==> config.mk <==
export PLATFORM = ihp-sg13g2
export DESIGN_NAME = demux_1x4_stream
export DESIGN_NICKNAME = d
export VERILOG_FILES = /design/src/rtl/demux_1x4_stream.sv
export SDC_FILE = /design/constraint.sdc
export NUM_CORES = 1
export LEC_CHECK = 0
export BUFFER_PORTS_ARGS = -buffer_cell sg13g2_buf_2
export CORE_UTILIZATION = 44
export DETAILED_ROUTE_END_ITERATION = 6
export GPL_ROUTABILITY_DRIVEN = 1
export PLACE_DENSITY_LB_ADDON = 0.3
export SYNTH_ARGS = -nofsm -noshare
export SYNTH_HDL_FRONTEND = slang
export SYNTH_SLANG_ARGS = --single-unit
==> constraint.sdc <==
create_clock -name clk -period 1.9 [get_ports clk]
set_input_delay 0.38 -clock clk [delete_from_list [all_inputs] [get_ports clk]]
set_output_delay 0.38 -clock clk [all_outputs]
set_load 0.005 [all_outputs]
==> src/rtl/demux_1x4_stream.sv <==
// 1-to-4 streaming demultiplexer: steers each input beat into one of four
// one-entry output lanes, chosen by an external select or a round-robin pointer.
module demux_1x4_stream #(
    parameter int WIDTH = 8
) (
    input  logic               clk,
    input  logic               rst,
    input  logic               mode,
    input  logic [1:0]         sel,
    input  logic [WIDTH-1:0]   in_data,
    input  logic               in_valid,
    output logic               in_ready,
    output logic [4*WIDTH-1:0] out_data,
    output logic [3:0]         out_valid,
    input  logic [3:0]         out_ready,
    output logic [1:0]         rr_ptr,
    output logic [15:0]        accept_cnt
);

    // Handshakes: a beat moves on any edge where valid and ready are both high;
    // ready never depends on valid of the same interface, and a producer holding
    // valid keeps its data stable until the transfer happens.

    logic [1:0] tgt;
    logic       accept;

    always_comb begin
        tgt      = mode ? rr_ptr : sel;
        in_ready = !out_valid[tgt] || out_ready[tgt];
        accept   = in_valid && in_ready;
    end

    always_ff @(posedge clk or posedge rst) begin
        if (rst) begin
            out_valid  <= '0;
            out_data   <= '0;
            rr_ptr     <= '0;
            accept_cnt <= '0;
        end else begin
            // A load on a lane takes priority over its drain so a lane can
            // be refilled on the same edge its consumer takes the old beat.
            for (int i = 0; i < 4; i++) begin
                if (accept && (tgt == i[1:0])) begin
                    out_data[i*WIDTH +: WIDTH] <= in_data;
                    out_valid[i]               <= 1'b1;
                end else if (out_valid[i] && out_ready[i]) begin
                    out_valid[i] <= 1'b0;
                end
            end
            if (accept) begin
                accept_cnt <= accept_cnt + 16'd1;
                if (mode) begin
                    rr_ptr <= rr_ptr + 2'd1;
                end
            end
        end
    end

endmodule

==> results.py, run 1 <==
metrics = {
    "global_route": {
        "grt_max_degree": 9,
        "groute.usage.overall": 0.0588,
        "antenna_found_initial": 0,
        "grt_pass1_wl_um": 11200,
        "first_global_vias": 1618,
        "overflow": 0,
    },
    "route": {
        "drt_wl_total_um": 7160,
        "ant_nets": 0,
        "first_pass_iters": 4,
        "vias": 1448,
        "drt-initial-drc-count": 93,
        "drc_errors": 0,
        "routedWlPerCell_um": 27.6,
        "via_per_inst": 5.57,
    },
    "cells_and_area": {
        "antenna_cells": 0,
        "finalInstanceArea_um2": 5020,
        "syn_to_final_growth_pct": 20.7,
        "nets": 278,
        "num-fill-cells": 500,
        "fin_util": 0.548,
        "post_route_cells_drive_above_1_share": 0.342,
        "final_cells": 260,
    },
    "synthesis": {
        "avgSynthCellArea_um2": 25.1,
        "yosys-mux-area-fraction": 0.167,
        "synthCells": 166,
        "yosys_warnings": 1,
        "synthesis.nets": 184,
        "synth_top_cells_by_count": "dfrbpq_1, mux2_1, xnor2_1",
        "synth.area.top_cells": "dfrbpq_1, mux2_1, xnor2_1, nor4_2, nand2b_1",
        "synth_most_common_cell": "dfrbpq_1",
        "synth-compound-area-share": 0.00522,
        "yosys.area.top_type_share": 0.636,
        "synth_comb_area_leader": "multiplexers",
        "synth-seq-cells": 54,
        "yosysUniqueCellTypes": 24,
        "synth-simple-area-share": 0.106,
        "synth_top_cell_by_area": "dfrbpq_1",
        "synth-xor-area-share": 0.0628,
        "synth_ff_type": "dfrbpq_1",
        "synth_area_um2": 4160,
        "ys_seq_area_frac": 0.636,
    },
    "worst_setup_path": {
        "reg2reg_setup_slack_ps": 540,
        "critical_path.max_stage_delay_ps": 210,
        "r2r_end": "accept_cnt[8]",
        "cp_num_buf_inv": 2,
        "cpLargestDelayFamily": "multiplexers",
        "path_depth": 5,
        "slowest_stage": "mux2_2",
        "cp_max_fo": 5,
        "cp.required_ps": 1520,
        "rr_worst_depth": 6,
        "r2r_start": "rr_ptr[0]",
        "critPathKind": "input port to output pin",
        "cp_cell_sequence": "buf_2 > mux2_2 > mux2_1 > mux2_2 > buf_2",
        "end_kind": "output pin",
        "crit_start": "mode",
        "startpoint_type": "input port",
        "cp.arrival_ps": 1060,
        "endpoint": "in_ready",
    },
    "sta": {
        "drv_fanout": 0,
        "hold_violations": 0,
        "finalCritPeriodShare": 0.760,
        "setup_viol": 0,
        "slew_headroom": 0.879,
        "clock.fmax_mhz": 692,
        "max_slew.worst_pin.slew_ps": 303,
        "rsz0062_at_grt": "no",
        "worst_clock_skew_ps": 4.60,
        "slew_violations": 0,
        "setup_tns_ps": 0,
        "final.min_clock_period_ps": 1440,
    },
    "cts": {
        "ctsHoldBuffers": 0,
        "clock-root-buffer": "buf_4",
        "cts.path.max_buffers": 2,
        "numCtsBuffers": 9,
        "cts.sinks": 54,
        "cts_tree": "done",
        "clk_latency_ps": 240,
        "cts_setup_buffers": 0,
        "cts-htree-levels": 3,
        "clk_pin_slew_ps": 50,
        "cts_resized": 0,
    },
    "place": {
        "place_area_um2": 4880,
        "io_buffer_count": 72,
        "place_hpwl_um": 5650,
        "gp_congestion": 0.538,
        "dp_cells": 249,
    },
    "floorplanning": {
        "tap_cells": 0,
        "io_pins": 73,
        "row_count": 25,
        "die_x_um": 132,
        "die_area_um2": 17500,
        "start_util": 0.454,
        "die_h_um": 132,
        "core_area_um2": 9160,
    },
    "worst_hold_path": {
        "hp-class": "register to register",
        "min_delay_path_depth": 1,
    },
    "power": {
        "power_uw": 3600,
        "p_leak_uw": 0.287,
        "ir_drop_mv": 4.66,
        "power.density_nw_per_um2": 718,
    },
    "outcome": {
        "status": "completed",
    },
    "flow_run": {
        "max_cap_violations": 0,
    },
}
==> layout make-up <==
class                           instances  area [um2]  share of cell area
Clock buffer                            9         131              0.0260
Clock inverter                          2        10.9             0.00217
Inverter                                8        43.5             0.00867
Multi-Input combinational cell         99        1420               0.283
Sequential cell                        54        2650               0.527
Timing Repair Buffer                   88         771               0.154
==> worst min path at each step <==
stage | startpoint | end | slack, ps
floorplan | accept_cnt[15] | accept_cnt[15] | 260
global placement | accept_cnt[12] | accept_cnt[12] | 280
detailed placement | accept_cnt[15] | accept_cnt[15] | 280
CTS | accept_cnt[15] | accept_cnt[15] | 290
global route | accept_cnt[15] | accept_cnt[15] | 300
finish | accept_cnt[15] | accept_cnt[15] | 280
==> layout by cell type (no fill, tap or decap) <==
master	instances
nand4_1	2
mux2_2	3
and4_1	1
xor2_1	4
buf_2	73
buf_1	15
and2_1	3
mux2_1	35
nand3_1	4
or2_1	2
nand3b_1	4
nor2_1	3
and3_1	1
inv_1	10
a22oi_1	2
nor3_1	3
nand2_1	4
buf_4	9
nand2b_1	7
nor4_2	4
dfrbpq_1	54
nor4_1	2
xnor2_1	14
nor2b_1	1
==> routing by layer <==
layer | GRT usage | routed length (um)
Metal3 | 0.0946 | 3310
Metal5 | 0 | 0
Metal4 | 0 | 44
Metal2 | 0.147 | 3810
==> kinds of logic after synthesis <==
kind of cell,after synthesis
compound gates,2
xor+xnor,18
buf+inv,13
flops,54
mux,38
simple gates,41
==> where the power goes <==
group | internal (uW) | switching [uW]
combinational | 538 | 309
sequential | 2160 | 188
clock | 178 | 230
total | 2880 | 727
==> per-stage QoR <==
stage / hold WS (ps) / setup WS (ps)
after floorplan: 264 / 366
after global placement: 278 / 285
after detailed placement: 275 / 270
after CTS: 286 / 453
after global routing: 297 / 376
final: 281 / 456
==> flip-flops by register name (all words and copies together) (netlist names) <==
signal / flops
out_valid: 4
accept_cnt: 16
rr_ptr: 2
out_data: 32
Power figures use the tool's default switching activity.
==> run 2: changes to the inputs <==
==> constraint.sdc (replaced) <==
create_clock -name clk -period 1.2 [get_ports clk]
set_input_delay 0.24 -clock clk [delete_from_list [all_inputs] [get_ports clk]]
set_output_delay 0.24 -clock clk [all_outputs]
set_load 0.005 [all_outputs]
==> run 2 against run 1 <==
The flow now finishes with violations (negative setup slack). Critical path depth unchanged. Sequential share of layout area decreased by 3.2 points. Register-to-register slack got worse by 610 ps. Setup slack got worse by 520 ps. Routed wire length increased by 3.6%. Via count increased by 4.8%. Critical path type is now register to output pin. Critical endpoint unchanged. Largest cell class unchanged. Highest routed layer unchanged.
==> results.py, run 2 (same netlist as run 1, synthesis figures left out) <==
metrics = {
    "route": {
        "drt-initial-drc-count": 50,
        "first_pass_iters": 4,
        "ant_nets": 0,
        "routedWlPerCell_um": 26.0,
        "vias": 1518,
        "via_per_inst": 5.33,
        "drc_errors": 0,
        "drt_wl_total_um": 7420,
    },
    "cts": {
        "cts-htree-levels": 3,
        "clk_latency_ps": 230,
        "ctsHoldBuffers": 0,
        "clk_pin_slew_ps": 50,
        "clock-root-buffer": "buf_4",
        "cts.sinks": 54,
        "numCtsBuffers": 9,
        "cts_tree": "done",
        "cts.path.max_buffers": 2,
    },
    "sta": {
        "hold_slack_ps": 218,
        "setup_viol": 4,
        "slew_violations": 0,
        "slew_headroom": 0.903,
        "clock.fmax_mhz": 789,
        "rsz0062_at_grt": "yes",
        "drv_fanout": 0,
        "worst_clock_skew_ps": 3.88,
        "max_slew.worst_pin.slew_ps": 243,
        "setup_tns_ps": -142,
        "hold_violations": 0,
        "finalCritPeriodShare": 1.06,
        "fin_ws_ps": -68.1,
        "final.min_clock_period_ps": 1270,
    },
    "cells_and_area": {
        "layout_commonest_cell": "buf_2",
        "syn_to_final_growth_pct": 28.3,
        "num-fill-cells": 471,
        "finalInstanceArea_um2": 5340,
        "regMostFlops": "out_data",
        "post_route_cells_drive_above_1_share": 0.379,
        "largest_register_ffs": 32,
        "final_cell_mix": "buf_2, dfrbpq_1, mux2_1",
        "antenna_cells": 0,
        "final_cells": 285,
        "nets": 303,
        "top_regs": "out_data x32, accept_cnt x16, out_valid x4",
    },
    "floorplanning": {
        "die_h_um": 132,
        "core_area_um2": 9160,
        "die_x_um": 132,
        "die_area_um2": 17500,
        "start_util": 0.454,
        "io_pins": 73,
        "tap_cells": 0,
        "row_count": 25,
    },
    "place": {
        "dp_cells": 267,
        "place_area_um2": 5070,
        "io_buffer_count": 72,
        "gp_congestion": 0.536,
        "place_hpwl_um": 5800,
    },
    "worst_setup_path": {
        "critical_path.max_stage_delay_ps": 190,
        "cp_num_buf_inv": 2,
        "startpoint_type": "register",
        "cp_max_fo": 3,
        "endpoint": "in_ready",
        "cp_cell_sequence": "mux2_2 > mux2_1 > buf_2 > mux2_2 > buf_2",
        "path_depth": 5,
        "cp.arrival_ps": 1030,
        "rr_worst_depth": 8,
        "critPathKind": "register to output pin",
        "r2r_end": "accept_cnt[14]",
        "cpLargestDelayFamily": "multiplexers",
        "end_kind": "output pin",
        "crit_start": "rr_ptr[0]",
        "slowest_stage": "dfrbpq_1",
        "cp.required_ps": 960,
        "r2r_start": "rr_ptr[0]",
        "reg2reg_setup_slack_ps": -70,
    },
    "global_route": {
        "grt_pass1_wl_um": 11200,
        "groute.usage.overall": 0.0592,
        "grt_max_degree": 9,
        "first_global_vias": 1699,
        "overflow": 0,
        "antenna_found_initial": 0,
    },
    "power": {
        "power_uw": 5820,
        "power.density_nw_per_um2": 1090,
        "p_leak_uw": 0.276,
        "ir_drop_mv": 12.2,
    },
    "worst_hold_path": {
        "hp-class": "input port to register",
    },
    "outcome": {
        "violations": "negative setup slack",
        "status": "complete, but fails checks",
    },
    "flow_run": {
        "max_cap_violations": 0,
    },
}
[run 2: changes by cell type in the layout (fill, tap and decap cells not counted), moves of 2 or more]
cell,previous run,this run
buf_1,15,27
buf_2,73,79
buf_4,9,12
buf_8,0,4
nor3_1,3,1
nor3_2,0,2
nor4_1,2,0
nor4_2,4,6
[run 2: timing repair]
item                                    4_1_cts  5_1_grt
pin swaps                                     0       10
gates resized for setup                       1       10
endpoints found under the setup margin        1       37
setup buffers                                 3        5
[run 2: where the power goes]
part,switching [uW],internal [uW]
logic,547,955
clock network,352,281
registers,270,3420
[run 2: per-stage QoR]
stage               setup slack [ps]  utilization
floorplan                      0.316            -
global placement               -98.3        0.554
detailed placement              -142        0.554
CTS                            -54.4        0.573
global route                    -146        0.583
finish                         -68.1        0.583
[run 2: cell type report]
cell class / instances / area (um2) / share of cell area
flip-flops and latches: 54 / 2650 / 0.495
multi-input cells: 99 / 1460 / 0.273
repair buffers: 113 / 1050 / 0.197
clock buffers: 9 / 131 / 0.0245
inverters: 8 / 45.4 / 0.00849
clock inverters: 2 / 10.9 / 0.00204
[run 2: worst min path at each step]
stage / end / depth (start not counted) / start / slack [ps]
final: out_data[20] / 2 / in_data[4] / 220
after CTS: out_data[20] / 2 / in_data[4] / 210
after floorplan: accept_cnt[15] / 1 / accept_cnt[15] / 260
after global placement: accept_cnt[15] / 1 / accept_cnt[15] / 280
after detailed placement: accept_cnt[12] / 1 / accept_cnt[12] / 280
after global routing: out_data[29] / 2 / in_data[5] / 200
[run 2: metal layers]
metal	vias up	routed length, um	track usage
Metal1	855	-	-
Metal2	650	3910	0.142
Metal3	13	3430	0.0997
Metal4	0	74	0
Metal5	-	0	0
[run 2: worst reg2reg max path, stage delays in order (launching register included)]
cell and delay [ps]:
dfrbpq_1 180, mux2_2 160, mux2_1 160, buf_1 80
a22oi_1 90, buf_8 120, buf_1 80, nor4_2 120
xor2_1 150
==> run 3: changes to the inputs <==
--- a/config.mk
+++ b/config.mk
@@ -5,11 +5,12 @@
 export SDC_FILE = /design/constraint.sdc
 export NUM_CORES = 1
 export LEC_CHECK = 0
-export BUFFER_PORTS_ARGS = -buffer_cell sg13g2_buf_2
 export CORE_UTILIZATION = 44
 export DETAILED_ROUTE_END_ITERATION = 6
+export DONT_BUFFER_PORTS = 1
 export GPL_ROUTABILITY_DRIVEN = 1
 export PLACE_DENSITY_LB_ADDON = 0.3
+export SKIP_CTS_REPAIR_TIMING = 1
 export SYNTH_ARGS = -nofsm -noshare
 export SYNTH_HDL_FRONTEND = slang
 export SYNTH_SLANG_ARGS = --single-unit
==> run 3 against run 2 <==
The flow still finishes with violations (negative setup slack). Combinational power is 36% lower. Clock skew hardly changed. Die area stayed put. Flip-flop and latch count stayed put. Sequential power is 3% higher. Critical path type unchanged. Highest routed layer unchanged.
==> results.py, run 3 (same netlist as run 1, synthesis figures left out) <==
metrics = {
    "outcome": {
        "status": "complete, but fails checks",
        "violations": "negative setup slack",
    },
    "global_route": {
        "grt_pass1_wl_um": 11300,
        "antenna_found_initial": 0,
        "grt_max_degree": 9,
        "groute.usage.overall": 0.0602,
        "overflow": 0,
        "first_global_vias": 1429,
    },
    "cts": {
        "cts-htree-levels": 3,
        "clk_latency_ps": 230,
        "clock-root-buffer": "buf_4",
        "numCtsBuffers": 9,
        "clk_pin_slew_ps": 50,
        "cts_tree": "done",
        "cts.sinks": 54,
        "cts.path.max_buffers": 2,
    },
    "route": {
        "drc_errors": 0,
        "drt-initial-drc-count": 57,
        "drt_wl_total_um": 7360,
        "dr_wl_metal4_um": 77,
        "routedWlPerCell_um": 36.1,
        "wirelength_metal2_um": 3910,
        "via_per_inst": 6.55,
        "dr_wl_metal3_um": 3370,
        "first_pass_iters": 4,
        "vias": 1336,
        "ant_nets": 0,
    },
    "worst_setup_path": {
        "slowest_stage": "dfrbpq_1",
        "cp_num_buf_inv": 1,
        "crit_top_cell": "mux2_2",
        "cp_max_fo": 3,
        "cpLargestDelayFamily": "multiplexers",
        "cp.arrival_ps": 960,
        "startpoint_type": "register",
        "cp_cell_sequence": "mux2_2 > mux2_1 > buf_2 > mux2_2",
        "critical_path.max_stage_delay_ps": 190,
        "end_kind": "output pin",
        "critPathKind": "register to output pin",
        "cp.required_ps": 960,
    },
    "sta": {
        "fin_ws_ps": -1.93,
        "hold_violations": 0,
        "setup_tns_ps": -1.93,
        "clock.fmax_mhz": 832,
        "final.min_clock_period_ps": 1200,
        "slew_headroom": 0.910,
        "drv_fanout": 0,
        "rsz0062_at_grt": "yes",
        "finalCritPeriodShare": 1.00,
        "slew_violations": 0,
        "max_slew.worst_pin.slew_ps": 225,
        "worst_clock_skew_ps": 3.67,
        "setup_viol": 1,
    },
    "floorplanning": {
        "die_x_um": 132,
        "row_count": 25,
        "die_area_um2": 17500,
        "tap_cells": 0,
        "io_pins": 73,
        "core_area_um2": 9160,
        "die_h_um": 132,
        "start_util": 0.454,
    },
    "flow_run": {
        "max_cap_violations": 0,
    },
    "power": {
        "p_leak_uw": 0.316,
        "power.density_nw_per_um2": 1170,
        "ir_drop_mv": 5.78,
    },
    "place": {
        "place_hpwl_um": 5790,
        "gp_congestion": 0.492,
        "post-place-ws_ps": -22.1,
        "io_buffer_count": 0,
    },
    "cells_and_area": {
        "antenna_cells": 0,
        "layout_commonest_cell": "dfrbpq_1",
        "final_cell_mix": "dfrbpq_1, mux2_1, buf_1",
        "post_route_cells_drive_above_1_share": 0.167,
        "regMostFlops": "out_data",
        "syn_to_final_growth_pct": 11.0,
        "num-fill-cells": 485,
        "top_regs": "out_data x32, accept_cnt x16, out_valid x4",
        "nets": 222,
        "largest_register_ffs": 32,
    },
    "worst_hold_path": {
        "hp-class": "input port to register",
    },
}
[run 3: worst paths after layout]
check	startpoint	endpoint	slack [ps]	depth (start not counted)
max	rr_ptr[0]	in_ready	-2	4
min	mode	rr_ptr[0]	130	2
max reg2reg	rr_ptr[1]	out_data[27]	80	6
min reg2reg	accept_cnt[6]	accept_cnt[6]	300	1
max in group asynchronous	rst	out_data[25]	660	3
min in group asynchronous	rst	accept_cnt[1]	330	2
[run 3: where the power goes]
| part | internal [uW] | switching (uW) |
|---|---|---|
| clock network | 281 | 358 |
| registers | 3420 | 375 |
| logic | 591 | 376 |
[run 3: cell type report]
class	count	area, um2	share of cell area
flip-flops and latches	54	2650	0.573
multi-input cells	99	1450	0.313
inverters	8	45.4	0.00982
clock buffers	9	131	0.0283
repair buffers	32	337	0.0731
clock inverters	2	10.9	0.00236
[run 3: routing by layer]
layer	track usage	up-vias	share of wire
Metal4	0	0	0.010
Metal5	0	-	0
Metal2	0.150	624	0.53
Metal1	-	692	-
Metal3	0.0970	20	0.46
[run 3: through the flow]
step | power [uW] | util | instance area (um2) | hold WS [ps] | cells
final | 5400 | 0.504 | 4620 | 129 | 204
after global routing | 5680 | 0.504 | 4620 | 96.2 | 204
after CTS | 5440 | 0.496 | 4540 | 113 | 200
after detailed placement | 4800 | 0.480 | 4400 | 295 | 189
after global placement | 4730 | 0.480 | 4400 | 296 | 189
after floorplan | 4370 | - | 4160 | 264 | 166
